<file path="config.mk">
export PLATFORM = ihp-sg13g2
export DESIGN_NAME = rv_lsu_align_flat
export DESIGN_NICKNAME = d
export VERILOG_FILES = /design/src/rtl/rv_lsu_pkg.sv /design/src/rtl/rv_lsu_align_if.sv /design/src/rtl/rv_load_align.sv /design/src/rtl/rv_lsu_align.sv /design/src/flat_wrapper.sv
export SDC_FILE = /design/constraint.sdc
export NUM_CORES = 1
export LEC_CHECK = 0
export BUFFER_PORTS_ARGS = -buffer_cell sg13g2_buf_1
export CAP_MARGIN = 20
export CELL_PAD_IN_SITES_DETAIL_PLACEMENT = 1
export CELL_PAD_IN_SITES_GLOBAL_PLACEMENT = 2
export CORE_AREA = 20 20 157 160
export CTS_CLUSTER_DIAMETER = 100
export CTS_CLUSTER_SIZE = 8
export DETAILED_ROUTE_END_ITERATION = 8
export DIE_AREA = 0 0 177 180
export PLACE_DENSITY = 0.94
export SLEW_MARGIN = 20
export SYNTH_ARGS = -nofsm -noshare
export SYNTH_HDL_FRONTEND = slang
export SYNTH_SLANG_ARGS = --single-unit
</file>
<file path="constraint.sdc">
create_clock -name clk -period 2.8 [get_ports clk]
set_input_delay 0.84 -clock clk [delete_from_list [all_inputs] [get_ports clk]]
set_output_delay 0.84 -clock clk [all_outputs]
set_load 0.03 [all_outputs]
</file>
<file path="src/rtl/rv_lsu_pkg.sv">
// Shared definitions for the load/store alignment unit: funct3 codes, FSM
// state encoding and the request classification / store lane helpers.
package rv_lsu_pkg;

    localparam int unsigned XLEN    = 32;
    localparam int unsigned F3_BITS = 3;
    localparam int unsigned LANES   = XLEN / 8;

    localparam logic [F3_BITS-1:0] F3_B  = 3'b000;
    localparam logic [F3_BITS-1:0] F3_H  = 3'b001;
    localparam logic [F3_BITS-1:0] F3_W  = 3'b010;
    localparam logic [F3_BITS-1:0] F3_BU = 3'b100;
    localparam logic [F3_BITS-1:0] F3_HU = 3'b101;

    typedef enum logic [1:0] {
        IDLE    = 2'd0,
        RD_WAIT = 2'd1,
        RESP    = 2'd2
    } state_t;

    // Illegal funct3 for the access direction, or address not naturally aligned.
    function automatic logic is_fault(
        input logic               we,
        input logic [F3_BITS-1:0] funct3,
        input logic [1:0]         addr_lo
    );
        logic bad_f3;
        logic misaligned;
        if (we) begin
            bad_f3 = (funct3 != F3_B) && (funct3 != F3_H) && (funct3 != F3_W);
        end else begin
            bad_f3 = !(funct3 inside {F3_B, F3_H, F3_W, F3_BU, F3_HU});
        end
        case (funct3)
            F3_H, F3_HU: misaligned = addr_lo[0];
            F3_W:        misaligned = (addr_lo != 2'b00);
            default:     misaligned = 1'b0;
        endcase
        return bad_f3 || misaligned;
    endfunction

    // Byte-lane write enables for a legal, aligned store.
    function automatic logic [LANES-1:0] store_be(
        input logic [F3_BITS-1:0] funct3,
        input logic [1:0]         addr_lo
    );
        logic [LANES-1:0] be;
        case (funct3)
            F3_B:    be = 4'b0001 << addr_lo;
            F3_H:    be = 4'b0011 << addr_lo;
            default: be = 4'b1111;
        endcase
        return be;
    endfunction

    // Replicate right-justified store data across every lane it may land on.
    function automatic logic [XLEN-1:0] store_data(
        input logic [F3_BITS-1:0] funct3,
        input logic [XLEN-1:0]    wdata
    );
        logic [XLEN-1:0] d;
        case (funct3)
            F3_B:    d = {4{wdata[7:0]}};
            F3_H:    d = {2{wdata[15:0]}};
            default: d = wdata;
        endcase
        return d;
    endfunction

endpackage

</file>
<file path="src/rtl/rv_lsu_align_if.sv">
// Core request/response and RAM port bundle of the alignment unit.
// slave is the unit's view; master is the core+RAM side.
interface rv_lsu_align_if
    import rv_lsu_pkg::*;
#(
    parameter int unsigned ADDR_W = 12
) ();

    logic                 req_valid_i;
    logic                 req_ready_o;
    logic                 req_we_i;
    logic [F3_BITS-1:0]   req_funct3_i;
    logic [XLEN-1:0]      req_addr_i;
    logic [XLEN-1:0]      req_wdata_i;

    logic                 rsp_valid_o;
    logic [XLEN-1:0]      rsp_rdata_o;
    logic                 rsp_fault_o;

    logic                 mem_en_o;
    logic                 mem_we_o;
    logic [LANES-1:0]     mem_be_o;
    logic [ADDR_W-1:0]    mem_idx_o;
    logic [XLEN-1:0]      mem_wdata_o;
    logic [XLEN-1:0]      mem_rdata_i;

    modport slave (
        input  req_valid_i, req_we_i, req_funct3_i, req_addr_i, req_wdata_i,
        input  mem_rdata_i,
        output req_ready_o,
        output rsp_valid_o, rsp_rdata_o, rsp_fault_o,
        output mem_en_o, mem_we_o, mem_be_o, mem_idx_o, mem_wdata_o
    );

    modport master (
        output req_valid_i, req_we_i, req_funct3_i, req_addr_i, req_wdata_i,
        output mem_rdata_i,
        input  req_ready_o,
        input  rsp_valid_o, rsp_rdata_o, rsp_fault_o,
        input  mem_en_o, mem_we_o, mem_be_o, mem_idx_o, mem_wdata_o
    );

endinterface

</file>
<file path="src/rtl/rv_load_align.sv">
// Selects the addressed byte/half of a RAM word and sign- or zero-extends it.
module rv_load_align
    import rv_lsu_pkg::*;
(
    input  logic [XLEN-1:0]    word,
    input  logic [F3_BITS-1:0] funct3,
    input  logic [1:0]         addr_lo,
    output logic [XLEN-1:0]    data
);

    logic [7:0]  byte_sel;
    logic [15:0] half_sel;

    // Lane select followed by width/sign extension.
    always_comb begin
        case (addr_lo)
            2'd0:    byte_sel = word[7:0];
            2'd1:    byte_sel = word[15:8];
            2'd2:    byte_sel = word[23:16];
            default: byte_sel = word[31:24];
        endcase
        half_sel = addr_lo[1] ? word[31:16] : word[15:0];
        case (funct3)
            F3_B:    data = {{24{byte_sel[7]}}, byte_sel};
            F3_BU:   data = {24'd0, byte_sel};
            F3_H:    data = {{16{half_sel[15]}}, half_sel};
            F3_HU:   data = {16'd0, half_sel};
            default: data = word;
        endcase
    end

endmodule

</file>
<file path="src/rtl/rv_lsu_align.sv">
// Load/store alignment unit between the core data port and a word-wide
// synchronous RAM with one cycle of read latency.
module rv_lsu_align
    import rv_lsu_pkg::*;
#(
    parameter int unsigned ADDR_W = 12
) (
    input  logic          clk,
    input  logic          rst,
    rv_lsu_align_if.slave bus
);

    state_t             state;
    logic [F3_BITS-1:0] f3_q;
    logic [1:0]         lo_q;
    logic               rsp_valid_q;
    logic               rsp_fault_q;
    logic [XLEN-1:0]    rsp_rdata_q;

    logic               accept;
    logic               req_fault;
    logic [XLEN-1:0]    load_data;
    logic               unused_addr_hi;

    assign req_fault      = is_fault(bus.req_we_i, bus.req_funct3_i, bus.req_addr_i[1:0]);
    assign accept         = (state == IDLE) && bus.req_valid_i && !rst;
    // Upper address bits fall outside the RAM and simply wrap.
    assign unused_addr_hi = ^bus.req_addr_i[XLEN-1:ADDR_W+2];

    assign bus.rsp_valid_o = rsp_valid_q;
    assign bus.rsp_fault_o = rsp_fault_q;
    assign bus.rsp_rdata_o = rsp_rdata_q;

    // RAM strobes are driven straight from the request in the accept cycle only.
    always_comb begin
        bus.req_ready_o = (state == IDLE) && !rst;
        bus.mem_en_o    = 1'b0;
        bus.mem_we_o    = 1'b0;
        bus.mem_be_o    = '0;
        bus.mem_idx_o   = '0;
        bus.mem_wdata_o = '0;
        if (accept && !req_fault) begin
            bus.mem_en_o  = 1'b1;
            bus.mem_we_o  = bus.req_we_i;
            bus.mem_idx_o = bus.req_addr_i[ADDR_W+1:2];
            if (bus.req_we_i) begin
                bus.mem_be_o    = store_be(bus.req_funct3_i, bus.req_addr_i[1:0]);
                bus.mem_wdata_o = store_data(bus.req_funct3_i, bus.req_wdata_i);
            end
        end
    end

    rv_load_align u_load_align (
        .word    (bus.mem_rdata_i),
        .funct3  (f3_q),
        .addr_lo (lo_q),
        .data    (load_data)
    );

    // Request sequencing and registered response; reset drops any pending read.
    always_ff @(posedge clk) begin
        if (rst) begin
            state       <= IDLE;
            f3_q        <= '0;
            lo_q        <= '0;
            rsp_valid_q <= 1'b0;
            rsp_fault_q <= 1'b0;
            rsp_rdata_q <= '0;
        end else begin
            rsp_valid_q <= 1'b0;
            case (state)
                IDLE: begin
                    if (accept) begin
                        if (req_fault || bus.req_we_i) begin
                            state       <= RESP;
                            rsp_valid_q <= 1'b1;
                            rsp_fault_q <= req_fault;
                            rsp_rdata_q <= '0;
                        end else begin
                            state <= RD_WAIT;
                            f3_q  <= bus.req_funct3_i;
                            lo_q  <= bus.req_addr_i[1:0];
                        end
                    end
                end
                RD_WAIT: begin
                    state       <= RESP;
                    rsp_valid_q <= 1'b1;
                    rsp_fault_q <= 1'b0;
                    rsp_rdata_q <= load_data;
                end
                RESP: begin
                    state <= IDLE;
                end
                default: begin
                    state <= IDLE;
                end
            endcase
        end
    end

endmodule

</file>
<file path="src/flat_wrapper.sv">
// flat-port wrapper written by rule: the top's interface ports become plain ports
module rv_lsu_align_flat import rv_lsu_pkg::*;
#(
    parameter int unsigned ADDR_W = 12
)
  (clk, rst, bus_req_valid_i, bus_req_we_i, bus_req_funct3_i, bus_req_addr_i, bus_req_wdata_i, bus_mem_rdata_i, bus_req_ready_o, bus_rsp_valid_o, bus_rsp_rdata_o, bus_rsp_fault_o, bus_mem_en_o, bus_mem_we_o, bus_mem_be_o, bus_mem_idx_o, bus_mem_wdata_o);
  rv_lsu_align_if #(.ADDR_W(ADDR_W)) bus_i ();
  input  logic clk;
  input  logic rst;
  input wire logic [$bits(bus_i.req_valid_i)-1:0] bus_req_valid_i;
  input wire logic [$bits(bus_i.req_we_i)-1:0] bus_req_we_i;
  input wire logic [$bits(bus_i.req_funct3_i)-1:0] bus_req_funct3_i;
  input wire logic [$bits(bus_i.req_addr_i)-1:0] bus_req_addr_i;
  input wire logic [$bits(bus_i.req_wdata_i)-1:0] bus_req_wdata_i;
  input wire logic [$bits(bus_i.mem_rdata_i)-1:0] bus_mem_rdata_i;
  output wire logic [$bits(bus_i.req_ready_o)-1:0] bus_req_ready_o;
  output wire logic [$bits(bus_i.rsp_valid_o)-1:0] bus_rsp_valid_o;
  output wire logic [$bits(bus_i.rsp_rdata_o)-1:0] bus_rsp_rdata_o;
  output wire logic [$bits(bus_i.rsp_fault_o)-1:0] bus_rsp_fault_o;
  output wire logic [$bits(bus_i.mem_en_o)-1:0] bus_mem_en_o;
  output wire logic [$bits(bus_i.mem_we_o)-1:0] bus_mem_we_o;
  output wire logic [$bits(bus_i.mem_be_o)-1:0] bus_mem_be_o;
  output wire logic [$bits(bus_i.mem_idx_o)-1:0] bus_mem_idx_o;
  output wire logic [$bits(bus_i.mem_wdata_o)-1:0] bus_mem_wdata_o;
  assign bus_i.req_valid_i = bus_req_valid_i;
  assign bus_i.req_we_i = bus_req_we_i;
  assign bus_i.req_funct3_i = bus_req_funct3_i;
  assign bus_i.req_addr_i = bus_req_addr_i;
  assign bus_i.req_wdata_i = bus_req_wdata_i;
  assign bus_i.mem_rdata_i = bus_mem_rdata_i;
  assign bus_req_ready_o = bus_i.req_ready_o;
  assign bus_rsp_valid_o = bus_i.rsp_valid_o;
  assign bus_rsp_rdata_o = bus_i.rsp_rdata_o;
  assign bus_rsp_fault_o = bus_i.rsp_fault_o;
  assign bus_mem_en_o = bus_i.mem_en_o;
  assign bus_mem_we_o = bus_i.mem_we_o;
  assign bus_mem_be_o = bus_i.mem_be_o;
  assign bus_mem_idx_o = bus_i.mem_idx_o;
  assign bus_mem_wdata_o = bus_i.mem_wdata_o;
  rv_lsu_align #(.ADDR_W(ADDR_W)) u_core (.clk(clk), .rst(rst), .bus(bus_i));
endmodule
</file>
==> metrics.cfg, run 1 <==
[timing]
finalWorstSetupSlack_ns = 0.0922
period_share = 0.967
drv_fanout = 0
slew_violations = 0
fin_crit_ns = 2.71
max_freq_mhz = 369
setup_viol = 0
slew_headroom = 0.830
rsz0062_at_grt = no
finalClockSkew_ns = 0.00398
tightest_slew_ns = 0.426
finalHoldViolCount = 0

[synth]
yosysMostFrequentCell = nand2_1
seq_area_frac_synth = 0.392
synth_area_mm2 = 0.00513
synth_ff_type = dfrbpq_1
synth-warning-count = 1
synthTopCellsByArea = dfrbpq_1, nand2_1, a21oi_1
synth.distinct_cells = 29
synthCells = 378
synth_area_leader_cell = dfrbpq_1
avgSynthCellArea_um2 = 13.6
synthTopCellsByCount = nand2_1, a21oi_1, dfrbpq_1, o21ai_1, nor2_1
synth.top_cell.area_share = 0.392
ys_ff_latch = 41

[global_route]
grt_pass1_wl_um = 25600
grt_max_degree = 9
track_usage = 0.0715
grt_pass1_vias = 3519
grt_overflow = 0
antenna_found_initial = 0

[worst_setup_path]
cpMostUsedCell = buf_1
cp.required_ns = 1.96
start_kind = primary input
crit_path_max_fanout = 8
arrival_ns = 1.87
slowest_stage = nor4_2
endpoint_kind = primary output
cp_slowest_stage_delay_ns = 0.19
worstPathCellList = buf_1 > nor4_2 > a21oi_2 > nor2b_2 > nand2_2 > buf_2 > nor3_1 > buf_1
path_class = in2out

[drt]
vias = 3277
wl_metal4_um = 55
metal3_length_um = 7680
drc = 0
routed_wl_um = 17000
dr.pass1.iters = 4
drt-vias-per-instance = 5.25
wl_per_cell_um = 27.3
drt_iter0_drc = 84
ant_nets = 0
metal2_length_um = 9310

[clock_network]
cts_inserted_buffers = 9
cts_root_buffer = buf_4
cts_setup_buffers = 0
clock_path_buffers = 2
cts.sinks = 41
cts_max_level = 3
holdBufCountCts = 0
cts_tree = done
path_clk_slew_ns = 0.04
clock_latency_ns = 0.24

[flow_run]
max_cap_violations = 0

[floorplanning]
rows = 36
die_width_um = 177
core_mm2 = 0.0186
die_area_mm2 = 0.0319
initial_core_util = 0.275
ios = 188
fp.dieH_um = 180
tap_cells = 0

[min_path]
holdCritPathClass = reg2reg

[placement]
dpl.hpwl_um = 14800
io_buffers = 169
post-place-ws_ns = -0.0138
gp_congestion = 0.626

[final_layout]
area_growth_pct = 34.4
drive_gt1_frac = 0.0465
diodes = 0
nets = 722

[status]
status = complete, no violations

[pwr]
power_density_mw_per_mm2 = 183
peakVddDrop_uv = 3180
p_leak_nw = 684
power.total_mw = 1.26

-- state kept, by name, summed over array words and instances, names as in the netlist --
name                    count
u_core.f3_q                 3
u_core.state                2
u_core.bus.rsp_rdata_o     32
u_core.lo_q                 2
u_core.bus.rsp_fault_o      1
u_core.bus.rsp_valid_o      1
-- final cells by class --
type	instances	area [µm²]
fillers	1501	11700
inverters	7	39.9
repair buffers	215	1590
multi-input cells	304	2790
tie cells	41	298
clock inverters	7	38.1
flip-flops and latches	41	2010
clock buffers	9	131
-- layer usage --
metal,part of all wire,up-vias,GRT usage
Metal1,-,1767,-
Metal4,0.0032,0,0
Metal5,0,-,0
Metal2,0.55,1489,0.180
Metal3,0.45,21,0.113
-- critical path: cells and delay by family --
| family | cells | cell delay (ns) |
|---|---|---|
| AO/OA/AOI/OAI | 1 | 0.07 |
| buffers and inverters | 3 | 0.42 |
| AND/OR/NAND/NOR | 4 | 0.55 |
-- cells in the final DEF (no fill, tap or decap) --
| master | instances |
|---|---|
| nor2_1 | 28 |
| nand3_1 | 20 |
| and2_1 | 22 |
| a21oi_2 | 1 |
| nor2b_2 | 1 |
| nand3b_1 | 2 |
| nor2b_1 | 10 |
| mux2_1 | 10 |
| a21oi_1 | 42 |
| a21o_1 | 11 |
| nor2_2 | 2 |
| inv_2 | 1 |
| buf_4 | 11 |
| or2_1 | 3 |
| a221oi_1 | 9 |
| nand2_1 | 82 |
| tiehi | 41 |
| nor3_2 | 1 |
| nor3_1 | 19 |
| nand2b_1 | 3 |
| nor4_2 | 1 |
| a22oi_1 | 2 |
| nand2_2 | 5 |
| o21ai_1 | 30 |
| buf_1 | 207 |
| buf_2 | 6 |
| inv_1 | 13 |
| dfrbpq_1 | 41 |
-- power by group --
part	switching, mW	internal, mW
clock network	0.148	0.126
logic	0.115	0.0648
registers	0.00467	0.804
total	0.267	0.994
-- path summary, 6_finish.rpt --
kind | from | end | slack, ns | cells after the start
hold / removal | u_core.bus.rsp_rdata_o[3] | u_core.bus.rsp_rdata_o[3] | 0.29 | 2
setup reg to reg | u_core.state[0] | u_core.bus.rsp_rdata_o[28] | 1.45 | 8
hold reg to reg | u_core.bus.rsp_rdata_o[3] | u_core.bus.rsp_rdata_o[3] | 0.29 | 2
setup / recovery | bus_req_funct3_i[0] | bus_mem_wdata_o[25] | 0.09 | 8
-- kinds of logic (layout without fill, tap and decap cells) --
family | after synthesis | in the layout | synth area share
flops | 41 | 41 | 0.392
simple gates | 199 | 199 | 0.321
compound gates | 95 | 95 | 0.187
mux | 10 | 10 | 0.0354
other cells | 1 | 41 | 0.00142
buf+inv | 32 | 238 | 0.0630
-- repair_timing --
| action | 4_1_cts | 5_1_grt |
|---|---|---|
| cloned | 0 | 0 |
| endpoints found under the hold margin | 0 | 0 |
| endpoints found under the setup margin | 5 | 8 |
| gates resized for setup | 1 | 2 |
-- per-stage QoR --
stage / util / hold WS, ns / std cells / cell area (µm²) / setup TNS (ns)
floorplan: - / 0.286 / 418 / 5420 / 0
global placement: 0.361 / 0.273 / 608 / 6720 / 0
detailed placement: 0.361 / 0.281 / 608 / 6720 / -0.0280
CTS: 0.370 / 0.294 / 624 / 6890 / 0
global route: 0.370 / 0.311 / 624 / 6890 / 0
finish: 0.370 / 0.288 / 624 / 6890 / 0
Power figures use the tool's default switching activity.
==> inputs of run 2 (changes only) <==
==> constraint.sdc (replaced) <==
create_clock -name clk -period 2.8 [get_ports clk]
set_input_delay 0.28 -clock clk [delete_from_list [all_inputs] [get_ports clk]]
set_output_delay 0.28 -clock clk [all_outputs]
set_load 0.03 [all_outputs]
==> run 2 against run 1 <==
  * Clock power about the same
  * Cell area shrank 2.0%
  * Non-clock buffer count decreased by 15
  * Combinational power decreased by 3%
  * Routed wire length increased by 0.71%
  * Total power decreased by 0.53%
  * Count of clock-buffer cells in the layout stayed put
  * Sequential share of layout area is 0.60 points higher
  * Sequential power barely moved
  * Critical path type is now reg2out
  * Critical endpoint is now bus_mem_wdata_o[31]
  * Largest power group unchanged
==> metrics.cfg, run 2 (same netlist as run 1, synthesis figures left out) <==
[status]
status = complete, no violations

[worst_setup_path]
cp.required_ns = 2.52  ; +0.56 ns
worstPathCellList = nor3_2 > and2_1 > nor2b_2 > nand2_1 > buf_1 > nor3_1 > buf_1
start_kind = register
cp_slowest_stage_delay_ns = 0.24  ; +0.05 ns
crit_path_max_fanout = 8  ; unchanged
arrival_ns = 1.72  ; -0.15 ns
slowest_stage = nand2_1
crit_family = simple AND/OR/NAND/NOR gates
cpMostUsedCell = buf_1
path_class = reg2out
worst-path-buf-inv = 2  ; -1
endpoint_kind = primary output

[floorplanning]
initial_core_util = 0.275  ; unchanged
tap_cells = 0  ; unchanged
ios = 188  ; unchanged
die_area_mm2 = 0.0319  ; unchanged
rows = 36  ; unchanged
die_width_um = 177  ; unchanged
fp.dieH_um = 180  ; unchanged
core_mm2 = 0.0186  ; unchanged

[clock_network]
cts_tree = done
cts.sinks = 41  ; unchanged
clock_latency_ns = 0.23  ; about the same
holdBufCountCts = 0  ; unchanged
ctsResizeCount = 0  ; -1
cts_root_buffer = buf_4
cts_setup_buffers = 0  ; unchanged
path_clk_slew_ns = 0.05  ; about the same
cts_max_level = 3  ; unchanged
clock_path_buffers = 2  ; unchanged
cts_inserted_buffers = 9  ; unchanged

[timing]
drv_fanout = 0  ; unchanged
setup_viol = 0  ; unchanged
finalHoldViolCount = 0  ; unchanged
slew_violations = 0  ; unchanged
rsz0062_at_grt = no
finalWorstSetupSlack_ns = 0.805  ; +0.713 ns
period_share = 0.713  ; -0.255
finalClockSkew_ns = 0.00587  ; +0.00190 ns
max_freq_mhz = 501  ; +36%
slew_headroom = 0.728  ; -0.103
fin_crit_ns = 2.00  ; -0.713 ns
tightest_slew_ns = 0.683  ; +0.258 ns
fin_tns_setup_ns = 0  ; unchanged

[placement]
gp_congestion = 0.626  ; about the same
post-place-ws_ns = 0.807  ; +0.821 ns
dpl.hpwl_um = 15000  ; +0.94%
io_buffers = 169  ; unchanged
dpl.cell_count = 593  ; -2.5%

[pwr]
p_leak_nw = 696  ; +1.8%
p_int_uw = 990  ; -0.41%
combPwrFrac = 0.139  ; -0.003
p_sw_uw = 264  ; -0.98%
peakVddDrop_uv = 2720  ; -14%
seqPwrFrac = 0.644  ; +0.003
switching_share = 0.211  ; -0.000955
power_density_mw_per_mm2 = 186  ; +1.5%
clkPwrFrac = 0.217  ; about the same

[final_layout]
drive_gt1_frac = 0.0328  ; -0.0136
most-common-layout-cells = buf_1, nand2_1, a21oi_1, dfrbpq_1, tiehi
nFillCells = 1477  ; -1.6%
largest_reg_flops = 32  ; unchanged
final_common_cell = buf_1
diodes = 0  ; unchanged
nets = 707  ; -2.1%
stdcell_count = 609  ; -2.4%
area_growth_pct = 31.8

[drt]
routed_wl_um = 17200  ; +0.71%
drt-vias-per-instance = 5.33  ; +1.6%
vias = 3248  ; -0.88%
dr.pass1.iters = 4  ; unchanged
ant_nets = 0  ; unchanged
wl_per_cell_um = 28.2  ; +3.2%
drt_iter0_drc = 170  ; +100%
drc = 0  ; unchanged

[global_route]
grt_overflow = 0  ; unchanged
grt_pass1_vias = 3490  ; -0.82%
grt_max_degree = 9  ; unchanged
antenna_found_initial = 0  ; unchanged
track_usage = 0.0724  ; +0.000892
grt_pass1_wl_um = 26100  ; +1.9%

[flow_run]
max_cap_violations = 0  ; unchanged

[min_path]
holdCritPathClass = in2reg

[run 2: worst reg2reg max path: stages (launching register included)]
cell	delay [ns]
dfrbpq_1	0.23
nor3_2	0.07
and2_1	0.12
a221oi_1	0.56
buf_1	0.31
nand2_1	0.11
o21ai_1	0.06
[run 2: routing by layer]
| layer | vias to the layer above | track usage | routed length, µm |
|---|---|---|---|
| Metal5 | - | 0 | 0 |
| Metal4 | 0 | 0.000697 | 309 |
| Metal3 | 43 | 0.110 | 7610 |
| Metal2 | 1468 | 0.187 | 9240 |
| Metal1 | 1737 | - | - |
[run 2: layout make-up]
type	instances	area [µm²]	share of cell area
Multi-Input combinational cell	304	2790	0.413
Sequential cell	41	2010	0.297
Timing Repair Buffer	200	1450	0.215
Tie cell	41	298	0.0441
Clock buffer	9	131	0.0193
Inverter	7	39.9	0.00591
Clock inverter	7	38.1	0.00564
[run 2: through the flow]
stage	area [µm²]	hold WS, ns	total power, mW	utilization
2_1_floorplan	5420	0.286	0.926	-
3_3_place_gp	6580	0.273	0.988	0.354
3_5_place_dp	6580	0.281	0.993	0.354
4_1_cts	6750	0.235	1.27	0.363
5_1_grt	6750	0.236	1.31	0.363
6_report	6750	0.244	1.26	0.363
[run 2: power by group through the flow]
stage | logic, mW | registers (mW) | clock network [mW]
floorplan | 0.100 | 0.826 | 0
global placement | 0.169 | 0.819 | 0
detailed placement | 0.173 | 0.820 | 0
CTS | 0.174 | 0.808 | 0.283
global route | 0.194 | 0.808 | 0.307
finish | 0.174 | 0.809 | 0.272
[run 2: final timing paths]
| path | startpoint | end | slack (ns) | cells after the start |
|---|---|---|---|---|
| hold / removal | rst | u_core.bus.rsp_valid_o | 0.24 | 2 |
| setup / recovery | u_core.state[0] | bus_mem_wdata_o[31] | 0.80 | 7 |
| hold reg to reg | u_core.bus.rsp_rdata_o[3] | u_core.bus.rsp_rdata_o[3] | 0.29 | 2 |
| setup reg to reg | u_core.state[0] | u_core.bus.rsp_rdata_o[12] | 1.19 | 6 |
==> inputs of run 3 (changes only) <==
CORE_AREA = 20 20 162 165   (was 20 20 157 160)
DIE_AREA = 0 0 182 185   (was 0 0 177 180)
PLACE_DENSITY = 0.89   (was 0.94)
clock period = 2.1 ns   (was 2.8 ns; I/O delays follow)
==> run 3 against run 2 <==
  * Cell area rose by 1.5%
  * Via count rose by 0.28%
  * Routed wire length fell by 0.70%
  * Register-to-register slack got worse by 0.54 ns
  * Clock power rose by 100%
  * Non-clock buffer count rose by 2
  * Total power rose by 48%
  * Sequential share of layout area fell by 0.43 points
  * Sequential power rose by 33%
  * Highest routed layer unchanged
==> metrics.cfg, run 3 (same netlist as run 1, synthesis figures left out) <==
[drt]
drt-vias-per-instance = 5.33  ; about the same
routed_wl_um = 17000  ; -0.70%
metal3_length_um = 7450  ; -2.0%
wl_metal4_um = 128  ; -59%
drc = 0  ; unchanged
vias = 3257  ; +0.28%
metal2_length_um = 9460  ; +2.3%
wl_per_cell_um = 27.9  ; -1.0%
dr.pass1.iters = 4  ; unchanged
ant_nets = 0  ; unchanged
drt_iter0_drc = 139  ; -18%

[timing]
finalHoldViolCount = 0  ; unchanged
drv_fanout = 0  ; unchanged
fin_tns_setup_ns = 0  ; unchanged
setup_viol = 0  ; unchanged
period_share = 0.875
tightest_slew_ns = 0.403  ; -0.280 ns
slew_headroom = 0.839  ; +0.112
finalClockSkew_ns = 0.00403  ; -0.00184 ns
fin_crit_ns = 1.84
rsz0062_at_grt = no
max_freq_mhz = 544
finalWorstSetupSlack_ns = 0.263  ; -0.542 ns
slew_violations = 0  ; unchanged

[floorplanning]
tap_cells = 0  ; unchanged
initial_core_util = 0.259  ; -0.0165
core_mm2 = 0.0198  ; +6.4%
rows = 37  ; +2.8%
fp.dieH_um = 185  ; +2.8%
ios = 188  ; unchanged
die_area_mm2 = 0.0337  ; +5.7%
die_width_um = 182  ; +2.8%

[clock_network]
cts_root_buffer = buf_8
cts_inserted_buffers = 9  ; unchanged
holdBufCountCts = 0  ; unchanged
clock_latency_ns = 0.17  ; -0.06 ns
clock_path_buffers = 2  ; unchanged
cts_tree = done
cts_max_level = 3  ; unchanged
path_clk_slew_ns = 0.03  ; -0.02 ns
cts.sinks = 41  ; unchanged

[global_route]
antenna_found_initial = 0  ; unchanged
grt_pass1_wl_um = 25200  ; -3.2%
track_usage = 0.0669  ; -0.00544
grt_max_degree = 9  ; unchanged
grt_overflow = 0  ; unchanged
grt_pass1_vias = 3494  ; +0.11%

[final_layout]
largest_reg_flops = 32  ; unchanged
drive_gt1_frac = 0.0344  ; +0.00153
nets = 709  ; +0.28%
seqCellArea_mm2 = 0.00201  ; unchanged
multiInputGateArea_mm2 = 0.00279  ; +0.13%
nFillCells = 1567  ; +6.1%
final_common_cell = buf_1
most-common-layout-cells = buf_1, nand2_1, a21oi_1, dfrbpq_1, tiehi
area_growth_pct = 33.7
diodes = 0  ; unchanged

[flow_run]
max_cap_violations = 0  ; unchanged

[worst_setup_path]
arrival_ns = 1.63  ; -0.09 ns
path_class = reg2out
crit_path_max_fanout = 7  ; -1
cp.required_ns = 1.89  ; -0.63 ns
start_kind = register
endpoint_kind = primary output

[placement]
dpl.hpwl_um = 14900  ; -0.62%
gp_congestion = 0.616  ; -1.7%
post-place-ws_ns = 0.246  ; -0.561 ns
io_buffers = 169  ; unchanged

[status]
status = complete, no violations

[pwr]
power_density_mw_per_mm2 = 271  ; +46%
peakVddDrop_uv = 10800  ; +300%
p_leak_nw = 766  ; +10%

[min_path]
holdCritPathClass = in2reg

==> run 3: cell count changes in the layout (fill, tap and decap cells not counted), sizes merged <==
cell  delta
buf      +2
==> run 3: area by class of cell <==
cell class | count | share of cell area
Sequential cell | 41 | 0.293
Clock inverter | 7 | 0.00556
Inverter | 7 | 0.00582
Timing Repair Buffer | 202 | 0.214
Tie cell | 41 | 0.0434
Multi-Input combinational cell | 304 | 0.407
Clock buffer | 9 | 0.0310
==> run 3: where the power goes <==
part           switching (mW)  internal [mW]
Sequential            0.00622           1.08
Combinational           0.152         0.0809
Clock                   0.218          0.325
==> run 3: through the flow <==
stage / hold WS, ns / instance area, µm² / total power, mW / instances / util
floorplan: 0.286 / 5420 / 1.23 / 418 / -
global placement: 0.273 / 6600 / 1.32 / 595 / 0.333
detailed placement: 0.278 / 6600 / 1.32 / 595 / 0.333
CTS: 0.237 / 6850 / 1.87 / 611 / 0.346
global route: 0.243 / 6850 / 1.93 / 611 / 0.346
finish: 0.243 / 6850 / 1.86 / 611 / 0.346
==> run 3: worst paths after layout <==
kind,start,endpoint,slack [ns],cells past startpoint
setup reg to reg,u_core.state[0],u_core.bus.rsp_rdata_o[30],0.65,7
hold reg to reg,u_core.bus.rsp_rdata_o[1],u_core.bus.rsp_rdata_o[1],0.28,2
setup / recovery,u_core.state[0],bus_mem_wdata_o[18],0.26,8
hold / removal,rst,u_core.bus.rsp_valid_o,0.24,2
==> run 3: routing by layer <==
metal	vias to the layer above	global-route usage	part of all wire
Metal5	-	0	0
Metal4	0	0	0.0075
Metal3	32	0.102	0.44
Metal2	1487	0.175	0.56
Metal1	1738	-	-
==> run 3: repair_timing <==
action,in CTS,in global routing
gates resized for setup,0,1
setup buffers,0,0
endpoints found under the setup margin,0,1
hold endpoints to repair,0,0
==> run 3: critical path: stages, from the launching register on <==
cell	delay, ns
dfrbpq_1	0.22
nor3_2	0.14
and2_1	0.17
nor2b_2	0.21
nand2_2	0.16
buf_1	0.16
buf_1	0.15
a21oi_1	0.08
buf_1	0.18
